$ cat src/rtl/cnt_chk_pkg.sv
// Shared types and constants for the wrap-counter sequence checker.
package cnt_chk_pkg;

  typedef enum logic [1:0] {
    StUnlocked,
    StLocked,
    StError
  } state_e;

  typedef logic [1:0] residue_t;

  // Terminal count shared with the transmit-side wrap counter.
  localparam int unsigned DefaultMaxVal = 300;

endpackage

$ cat src/rtl/mod3_tracker.sv
// Incremental mod-3 residue of the expected counter value; avoids any divider.
module mod3_tracker
  import cnt_chk_pkg::*;
(
  input  logic clk,
  input  logic rst,
  input  logic advance,
  input  logic clear,
  output logic is_zero
);

  residue_t res_q, res_d, base;

  // clear and advance together restart the residue at 0 and step it once.
  always_comb begin
    base  = clear ? residue_t'(0) : res_q;
    res_d = base;
    if (advance) begin
      res_d = (base == residue_t'(2)) ? residue_t'(0) : base + residue_t'(1);
    end
  end

  always_ff @(posedge clk or posedge rst) begin
    if (rst) begin
      res_q <= '0;
    end else begin
      res_q <= res_d;
    end
  end

  assign is_zero = (res_q == residue_t'(0));

endmodule

$ cat config.mk
export PLATFORM = ihp-sg13g2
export DESIGN_NAME = mod3_tracker
export DESIGN_NICKNAME = d
export VERILOG_FILES = /design/src/rtl/cnt_chk_pkg.sv /design/src/rtl/mod3_tracker.sv
export SDC_FILE = /design/constraint.sdc
export NUM_CORES = 1
export LEC_CHECK = 0
export ABC_CLOCK_PERIOD_IN_PS = 800
export BUFFER_PORTS_ARGS = -buffer_cell sg13g2_buf_4
export CAP_MARGIN = 20
export CORE_AREA = 22 22 85 88
export DETAILED_ROUTE_END_ITERATION = 7
export DIE_AREA = 0 0 107 110
export HOLD_SLACK_MARGIN = 0.02
export MAX_ROUTING_LAYER = Metal4
export PLACE_DENSITY_LB_ADDON = 0.08
export SLEW_MARGIN = 20
export SYNTH_ARGS = -nofsm -noshare
export SYNTH_HDL_FRONTEND = slang
export SYNTH_SLANG_ARGS = --single-unit
export TNS_END_PERCENT = 100
$ cat constraint.sdc
create_clock -name clk -period 0.8 [get_ports clk]
set_input_delay 0.16 -clock clk [delete_from_list [all_inputs] [get_ports clk]]
set_output_delay 0.16 -clock clk [all_outputs]
set_load 0.05 [all_outputs]
==> results by group, run 1 <==
Floorplan
  • IO Count: 5
  • Well Taps: 0
  • Row count: 17
  • Initial cell density of the core: ~4.5%
  • Die Span Y: ~110 um
  • Core ar.: 4040 um^2
  • Die area: 11800 um^2
  • Chip width: 107 um

Critical path
  • CP Launch Type: flop
  • Setup CP Type: flop to output pin
  • CP endpoint kind: output pin
  • CP Data Arrival Time: 590 ps
  • Crit path required time: 640 ps
  • CP Max Fanout: 3
  • Number of cells on the worst reg-to-reg path: 2

Logic synthesis
  • Leading area contributor after synthesis: dfrbpq_1
  • Post-synth top area share: 53.5%
  • Synthesized area: 183 um^2
  • Most common cell in the synthesized netlist: inv_1
  • Top_reg_cell synth: dfrbpq_1
  • Syn_area_per_cell: 15.3 um^2
  • Mapped Cells: 12
  • Synth area leaders: dfrbpq_1 53%, nand2b_1 9.9%, inv_1 8.9%
  • Commonest cells in the netlist: 3 x inv_1, 2 x dfrbpq_1, 2 x nand2b_1
  • Sequential area share after synthesis: 53.5%
  • Seq cells post-synth: 2
  • Number of distinct library cells after synthesis: 8
  • Ys Warns: 1
  • Synthesized Nets: 16

Min path
  • HP Class: input port to flop
  • Hold depth: 2

Detailed routing
  • Antenna violation net count after detailed routing: 0
  • Metal2 wire length: 302 um
  • Vias per inst: approximately 5.0
  • Routed Metal3 length: 142 um
  • Metal4 Wirelength: 0 um
  • Via count: 95
  • Initial drt markers: 16
  • Routed WL per cell: 23.4 um
  • 1st-pass router iterations: 2
  • DR DRC count: 0
  • Final WL: 445 um

STA
  • Max-slew violations: 0
  • Period utilization: roughly 93%
  • Final setup skew: 0.522 ps
  • Worst Slack Setup Final: 54.7 ps
  • Worst rel slew slack: 96.5%
  • RSZ-0062 raised after global routing: false
  • Endpoints failing hold: 0
  • Final min period: 745 ps
  • Setup_tns: 0 ps
  • WHS: 169 ps
  • Worst slew pin tran: 87.5 ps
  • Max-fanout violation count: 0
  • Max Clk Rate: 1.34 GHz
  • Final setup fails: 0

Clock tree
  • CTS H-Tree Depth: 1
  • Postcts setup bufs: 0
  • Post-cts sizing count: 0
  • Later-pin clock latency in the skew report: about 130 ps
  • CTS tree: done
  • CTS root buf: buf_2
  • # clock sinks: 2
  • Cts hold-fix bufs: 0
  • Clock-pin slew on the worst setup and hold paths: 20 ps
  • Total CTS buffers: 3
  • CTS Buffer Depth: 2

Placed design
  • Placed cell area: 241 um^2
  • Dpl ws: 180 ps
  • Placed cell count: 16
  • GP Congestion: 0.553
  • IO Port Bufs: 4

Power and ir drop
  • Pint: 0.239 mW
  • Reg power frac: 49.9%
  • Psw: 0.0578 mW
  • Design Power: roughly 0.3 mW
  • Sw Share: 19.5%
  • Worst VDD drop: between 1.5 and 2 mV
  • P_leak: between 200 and 250 nW
  • Clock power frac: 35.5%
  • PwrDens: 1110 nW/um^2
  • Logic pwr share: 14.6%

Final layout
  • Biggest regs: res_q x2
  • Post-route insts no fill: 19
  • # diodes: 0
  • Reg with most FFs: res_q
  • Design area: 269 um^2
  • Layout cell share with drive strength beyond 1: 36.8%
  • Layout Utilization: around 6.6%
  • Final #Nets: 25
  • Largest register FFs: 2
  • Layout area overhead: 46.5%

Global route
  • GRT Total Usage: 0.971%
  • Initial antenna violation count: 0
  • First-pass GRT wire length: 734 um
  • Total global routing overflow: 0
  • Vias in the first global route: about 120
  • Largest net degree at the start of global routing: 5

Flow run
  • Max_cap viols: 0

Status
  • Status: finished clean
-- worst paths after layout --
check / from / to / slack [ps]
worst max-delay path: res_q[1] / is_zero / 50
worst min-delay path: clear / res_q[1] / 170
worst max register to register: res_q[1] / res_q[0] / 270
worst min register to register: res_q[1] / res_q[1] / 320
max in group asynchronous: rst / res_q[0] / 530
min in group asynchronous: rst / res_q[1] / 250
-- area by class of cell --
cell class / instances / area [um^2]
fill: 329 / 3770
sequential: 2 / 98.0
multi-input combinational: 7 / 68.9
timing repair buffer: 4 / 58.1
clock buffer: 3 / 27.2
inverter: 3 / 16.3
-- power by group through the flow --
stage          logic [mW]  registers (mW)  clock network (mW)
2_1_floorplan      0.0247           0.148                   0
3_3_place_gp       0.0447           0.149                   0
3_5_place_dp       0.0446           0.149                   0
4_1_cts            0.0447           0.148               0.108
5_1_grt            0.0477           0.149               0.116
6_report           0.0434           0.148               0.105
-- logic make-up after synthesis --
logic type | Yosys count | synth area share [%]
buf+inv | 3 | 8.91
simple gates | 5 | 26.7
compound gates | 2 | 10.9
flops | 2 | 53.5
-- cells in the final DEF, fill, tap and decap left out --
master	n
dfrbpq_1	2
inv_1	3
a22oi_1	1
a21oi_1	1
buf_4	4
buf_2	3
nand3b_1	1
nand2b_1	2
nor2b_1	1
or2_1	1
-- metal layers --
metal | global-route usage, % | vias up | part of all wire (%)
Metal5 | - | - | 0
Metal4 | 0 | 0 | 0
Metal1 | - | 53 | -
Metal2 | 2.21 | 42 | 68
Metal3 | 0.764 | 0 | 32
-- worst max-delay path: stages, from the launching register on --
cell and delay, ps:
dfrbpq_1 180, or2_1 120, inv_1 40, buf_4 120
(Power assumes the default switching activity.)
==> inputs of run 2 (changes only) <==
--- a/config.mk
+++ b/config.mk
@@ -13,7 +13,6 @@
 export DIE_AREA = 0 0 107 110
 export HOLD_SLACK_MARGIN = 0.02
 export MAX_ROUTING_LAYER = Metal4
-export PLACE_DENSITY_LB_ADDON = 0.08
 export SLEW_MARGIN = 20
 export SYNTH_ARGS = -nofsm -noshare
 export SYNTH_HDL_FRONTEND = slang
==> results by group, run 2 (synthesized netlist as in run 1, its figures left out) <==
Status
  • Status: finished clean

Global route
  • First-pass GRT wire length: 612 um
  • GRT Total Usage: 0.983%
  • Vias in the first global route: 94
  • Total global routing overflow: 0
  • Largest net degree at the start of global routing: 5
  • Initial antenna violation count: 0

Floorplan
  • Row count: 17
  • Chip width: 107 um
  • Well Taps: 0
  • Die Span Y: 110 um
  • Initial cell density of the core: under 10%
  • IO Count: 5
  • Die area: roughly 12000 um^2
  • Core ar.: roughly 4000 um^2

Critical path
  • Crit path required time: 640 ps
  • Number of cells on the worst reg-to-reg path: 2
  • Setup CP Type: flop to output pin
  • Worst r2r src: res_q[1]
  • CP endpoint kind: output pin
  • CP Launch Type: flop
  • Critical path, cell by cell: or2_1, inv_1, buf_8
  • CP Data Arrival Time: 580 ps
  • Worst reg-to-reg setup slack: slightly below 300 ps
  • Worst R2R End: res_q[0]
  • Critical-path top delay cell: dfrbpq_1
  • CP Max Fanout: 3
  • Crit path largest cell delay: ~180 ps

Detailed routing
  • Via count: 96
  • 1st-pass router iterations: 2
  • Metal2 wire length: 164 um
  • Final WL: 419 um
  • Initial drt markers: 15
  • Metal4 Wirelength: 0 um
  • Routed Metal3 length: 254 um
  • Routed WL per cell: 22.1 um
  • Vias per inst: about 5.1
  • Antenna violation net count after detailed routing: 0
  • DR DRC count: 0

Final layout
  • Layout cell share with drive strength beyond 1: 36.8%
  • Final #Nets: 25
  • Largest register FFs: 2
  • Most frequent cells in the layout: 3 x inv_1, 3 x buf_2, 3 x buf_4, 2 x nand2b_1, 2 x dfrbpq_1
  • # diodes: 0
  • Sequential cell area: 98.0 um^2
  • Reg with most FFs: res_q
  • Area occupied by multi-input gates: 68.9 um^2
  • Biggest regs: res_q x2
  • Layout area overhead: 51.5%
  • Layout fillers: 327

Power and ir drop
  • Sw Share: 20.0%
  • Clock power frac: 35.4%
  • Logic pwr share: 16.2%
  • Pint: 0.244 mW
  • PwrDens: 1100 nW/um^2
  • Reg power frac: 48.4%
  • Psw: 0.0613 mW
  • P_leak: approximately 230 nW
  • Worst VDD drop: 1.27 mV

Min path
  • HP Class: input port to flop
  • Hold depth: 2
  • Worst Hold End: res_q[1]
  • Hold wc startpoint: clear

STA
  • Worst rel slew slack: 97.5%
  • Max-slew violations: 0
  • Endpoints failing hold: 0
  • Setup_tns: 0 ps
  • Final setup skew: 0.286 ps
  • Final min period: 742 ps
  • Max Clk Rate: 1.35 GHz
  • RSZ-0062 raised after global routing: false
  • Max-fanout violation count: 0
  • Worst slew pin tran: around 62 ps
  • WHS: 161 ps
  • Final setup fails: 0
  • Period utilization: 92.7%

Flow run
  • Max_cap viols: 0

Placed design
  • IO Port Bufs: 4
  • GP Congestion: between 0.6 and 0.7

Clock tree
  • CTS tree: done
  • Total CTS buffers: 3
  • CTS Buffer Depth: 2
  • Later-pin clock latency in the skew report: between 100 and 150 ps
  • CTS root buf: buf_2
  • # clock sinks: 2
  • Cts hold-fix bufs: 0
  • Clock-pin slew on the worst setup and hold paths: roughly 20 ps
  • CTS H-Tree Depth: 1
[run 2: stage by stage]
| step | cell area, um^2 | util, % | power [mW] | setup slack (ps) | std cells |
|---|---|---|---|---|---|
| after floorplan | 183 | - | 0.172 | 198 | 12 |
| after global placement | 241 | 5.97 | 0.190 | 198 | 16 |
| after detailed placement | 241 | 5.97 | 0.192 | 186 | 16 |
| after CTS | 269 | 6.65 | 0.302 | 41.2 | 19 |
| after global routing | 278 | 6.87 | 0.324 | 4.65 | 19 |
| final | 278 | 6.87 | 0.306 | 58.4 | 19 |
[run 2: layout make-up]
cell class                      instances  share of cell area [%]
Sequential cell                         2                    35.3
Inverter                                3                    5.88
Clock buffer                            3                    9.80
Timing Repair Buffer                    4                    24.2
Multi-Input combinational cell          7                    24.8
[run 2: worst max-delay path by stage]
| stage | slack (ps) | to | cells after the start | start |
|---|---|---|---|---|
| after floorplan | 200 | is_zero | 2 | res_q[1] |
| after global placement | 200 | is_zero | 3 | res_q[1] |
| after detailed placement | 190 | is_zero | 3 | res_q[1] |
| after CTS | 40 | is_zero | 3 | res_q[1] |
| after global routing | 5 | is_zero | 3 | res_q[0] |
| final | 60 | is_zero | 3 | res_q[1] |
[run 2: timing repair]
| action | CTS | global route |
|---|---|---|
| endpoints found under the hold margin | 0 | 0 |
| setup endpoints to repair | 0 | 1 |
| resized for setup | 0 | 1 |
| setup buffers | 0 | 0 |
[run 2: power by group through the flow]
stage / Clock (mW) / Combinational, mW / Sequential [mW]
2_1_floorplan: 0 / 0.0247 / 0.148
3_3_place_gp: 0 / 0.0417 / 0.149
3_5_place_dp: 0 / 0.0428 / 0.149
4_1_cts: 0.111 / 0.0430 / 0.148
5_1_grt: 0.122 / 0.0532 / 0.149
6_report: 0.108 / 0.0494 / 0.148
[run 2: layer usage]
| layer | global-route usage, % | share of wire (%) | vias to the layer above |
|---|---|---|---|
| Metal1 | - | - | 53 |
| Metal2 | 1.27 | 39 | 43 |
| Metal3 | 1.53 | 61 | 0 |
| Metal4 | 0 | 0 | 0 |
| Metal5 | - | 0 | - |
[run 2: critical path: cells and delay by family, from the launching register on]
kind / cells / cell delay, ps
simple gates: 1 / 130
flops: 1 / 180
buf+inv: 2 / 140
==> inputs of run 3 (changes only) <==
--- a/config.mk
+++ b/config.mk
@@ -13,6 +13,8 @@
 export DIE_AREA = 0 0 107 110
 export HOLD_SLACK_MARGIN = 0.02
 export MAX_ROUTING_LAYER = Metal4
+export PLACE_DENSITY_LB_ADDON = 0.2
+export REMOVE_ABC_BUFFERS = 1
 export SLEW_MARGIN = 20
 export SYNTH_ARGS = -nofsm -noshare
 export SYNTH_HDL_FRONTEND = slang
==> results by group, run 3 (synthesized netlist as in run 1, its figures left out) <==
Global route
  • GRT Total Usage: 1.05%
  • Vias in the first global route: 119
  • First-pass GRT wire length: 705 um
  • Total global routing overflow: 0
  • Initial antenna violation count: 0
  • Largest net degree at the start of global routing: 5

Placed design
  • GP Congestion: roughly 0.6
  • Placed cell count: 16
  • IO Port Bufs: 4
  • Post-DP HPWL: 351 um
  • Placed cell area: 241 um^2

Detailed routing
  • 1st-pass router iterations: 4
  • DR DRC count: 0
  • Routed Metal3 length: 322 um
  • Initial drt markers: 14
  • Metal4 Wirelength: around 13 um
  • Antenna violation net count after detailed routing: 0
  • Via count: 114
  • Metal2 wire length: roughly 140 um
  • Vias per inst: about 5.7
  • Routed WL per cell: 23.8 um
  • Final WL: 475 um

Power and ir drop
  • Pint: 0.246 mW
  • Worst VDD drop: 1.74 mV
  • PwrDens: roughly 1100 nW/um^2
  • Design Power: 0.310 mW
  • Logic pwr share: 17.0%
  • Reg power frac: a little under half
  • Sw Share: 20.5%
  • Psw: around 0.064 mW
  • P_leak: 233 nW
  • Clock power frac: 35.2%

Floorplan
  • Chip width: 107 um
  • Row count: 17
  • Die Span Y: 110 um
  • IO Count: 5
  • Core ar.: 4040 um^2
  • Initial cell density of the core: under 10%
  • Die area: 11800 um^2
  • Well Taps: 0

Critical path
  • CP Max Fanout: 3
  • CP endpoint kind: output pin
  • Setup CP Type: flop to output pin
  • CP Data Arrival Time: approximately 590 ps
  • CP Launch Type: flop
  • Worst r2r src: res_q[0]
  • Start point of the critical path: res_q[0]
  • Crit path required time: approximately 640 ps

STA
  • Final min period: 745 ps
  • Endpoints failing hold: 0
  • Period utilization: 93.1%
  • Max-fanout violation count: 0
  • Max-slew violations: 0
  • RSZ-0062 raised after global routing: false
  • Worst rel slew slack: 97.4%
  • Worst slew pin tran: 64.7 ps
  • Final setup skew: 0.402 ps
  • Max Clk Rate: 1.34 GHz
  • Setup_tns: 0 ps
  • Final setup fails: 0

Clock tree
  • CTS H-Tree Depth: 1
  • CTS root buf: buf_2
  • Cts hold-fix bufs: 0
  • Clock-pin slew on the worst setup and hold paths: 20 ps
  • CTS Buffer Depth: 2
  • Later-pin clock latency in the skew report: 130 ps
  • Total CTS buffers: 3
  • # clock sinks: 2
  • CTS tree: done

Final layout
  • Layout area overhead: 55.4%
  • Final #Nets: 26
  • Most frequent cells in the layout: 3 x inv_1, 3 x buf_2, 3 x buf_4, 2 x nand2b_1, 2 x dfrbpq_1
  • Reg with most FFs: res_q
  • Largest register FFs: 2
  • Layout cell share with drive strength beyond 1: 35.0%
  • Layout fillers: 324
  • # diodes: 0
  • Biggest regs: res_q x2
  • Post-route insts no fill: 20
  • Design area: 285 um^2

Min path
  • HP Class: input port to flop
  • Hold wc startpoint: clear

Flow run
  • Max_cap viols: 0

Status
  • Status: finished clean
==> run 3: critical path, cell delays in order, from the launching register on <==
cell	delay, ps
dfrbpq_1	180
or2_1	120
inv_1	50
buf_8	90
==> run 3: layout make-up <==
type                       instances  area (um^2)  share of cell area (%)
clock buffer                       3         27.2                    9.55
inverter                           3         16.3                    5.73
multi-input combinational          7         68.9                    24.2
sequential                         2         98.0                    34.4
timing repair buffer               5         74.4                    26.1
==> run 3: through the flow <==
step	utilization, %	setup slack (ps)	hold slack (ps)
finish	7.05	55.0	160
CTS	6.65	25.8	155
detailed placement	5.97	174	294
floorplan	-	198	213
global route	7.05	4.46	162
global placement	5.97	163	299
==> run 3: path summary, 6_finish.rpt <==
| check | to | slack, ps | depth (start not counted) |
|---|---|---|---|
| max in group asynchronous | res_q[0] | 520 | 2 |
| worst min register to register | res_q[1] | 310 | 2 |
| worst max-delay path | is_zero | 50 | 3 |
| min in group asynchronous | res_q[1] | 260 | 2 |
| worst min-delay path | res_q[1] | 160 | 2 |
| worst max register to register | res_q[0] | 220 | 3 |
==> run 3: timing repair <==
item                                    4_1_cts  5_1_grt
endpoints found under the setup margin        0        1
setup buffers                                 0        1
resized for setup                             0        1
==> run 3: per-layer routing <==
metal / vias to the layer above / GRT usage, % / share of wire (%)
Metal5: - / - / 0
Metal2: 52 / 1.06 / 29
Metal4: 0 / 0 / 2.7
Metal3: 6 / 1.85 / 68
Metal1: 56 / - / -
==> run 3: power groups by stage <==
stage	logic [mW]	registers [mW]	clock network [mW]
finish	0.0527	0.148	0.109
detailed placement	0.0437	0.149	0
floorplan	0.0247	0.148	0
global route	0.0576	0.149	0.118
global placement	0.0445	0.149	0
CTS	0.0439	0.148	0.113
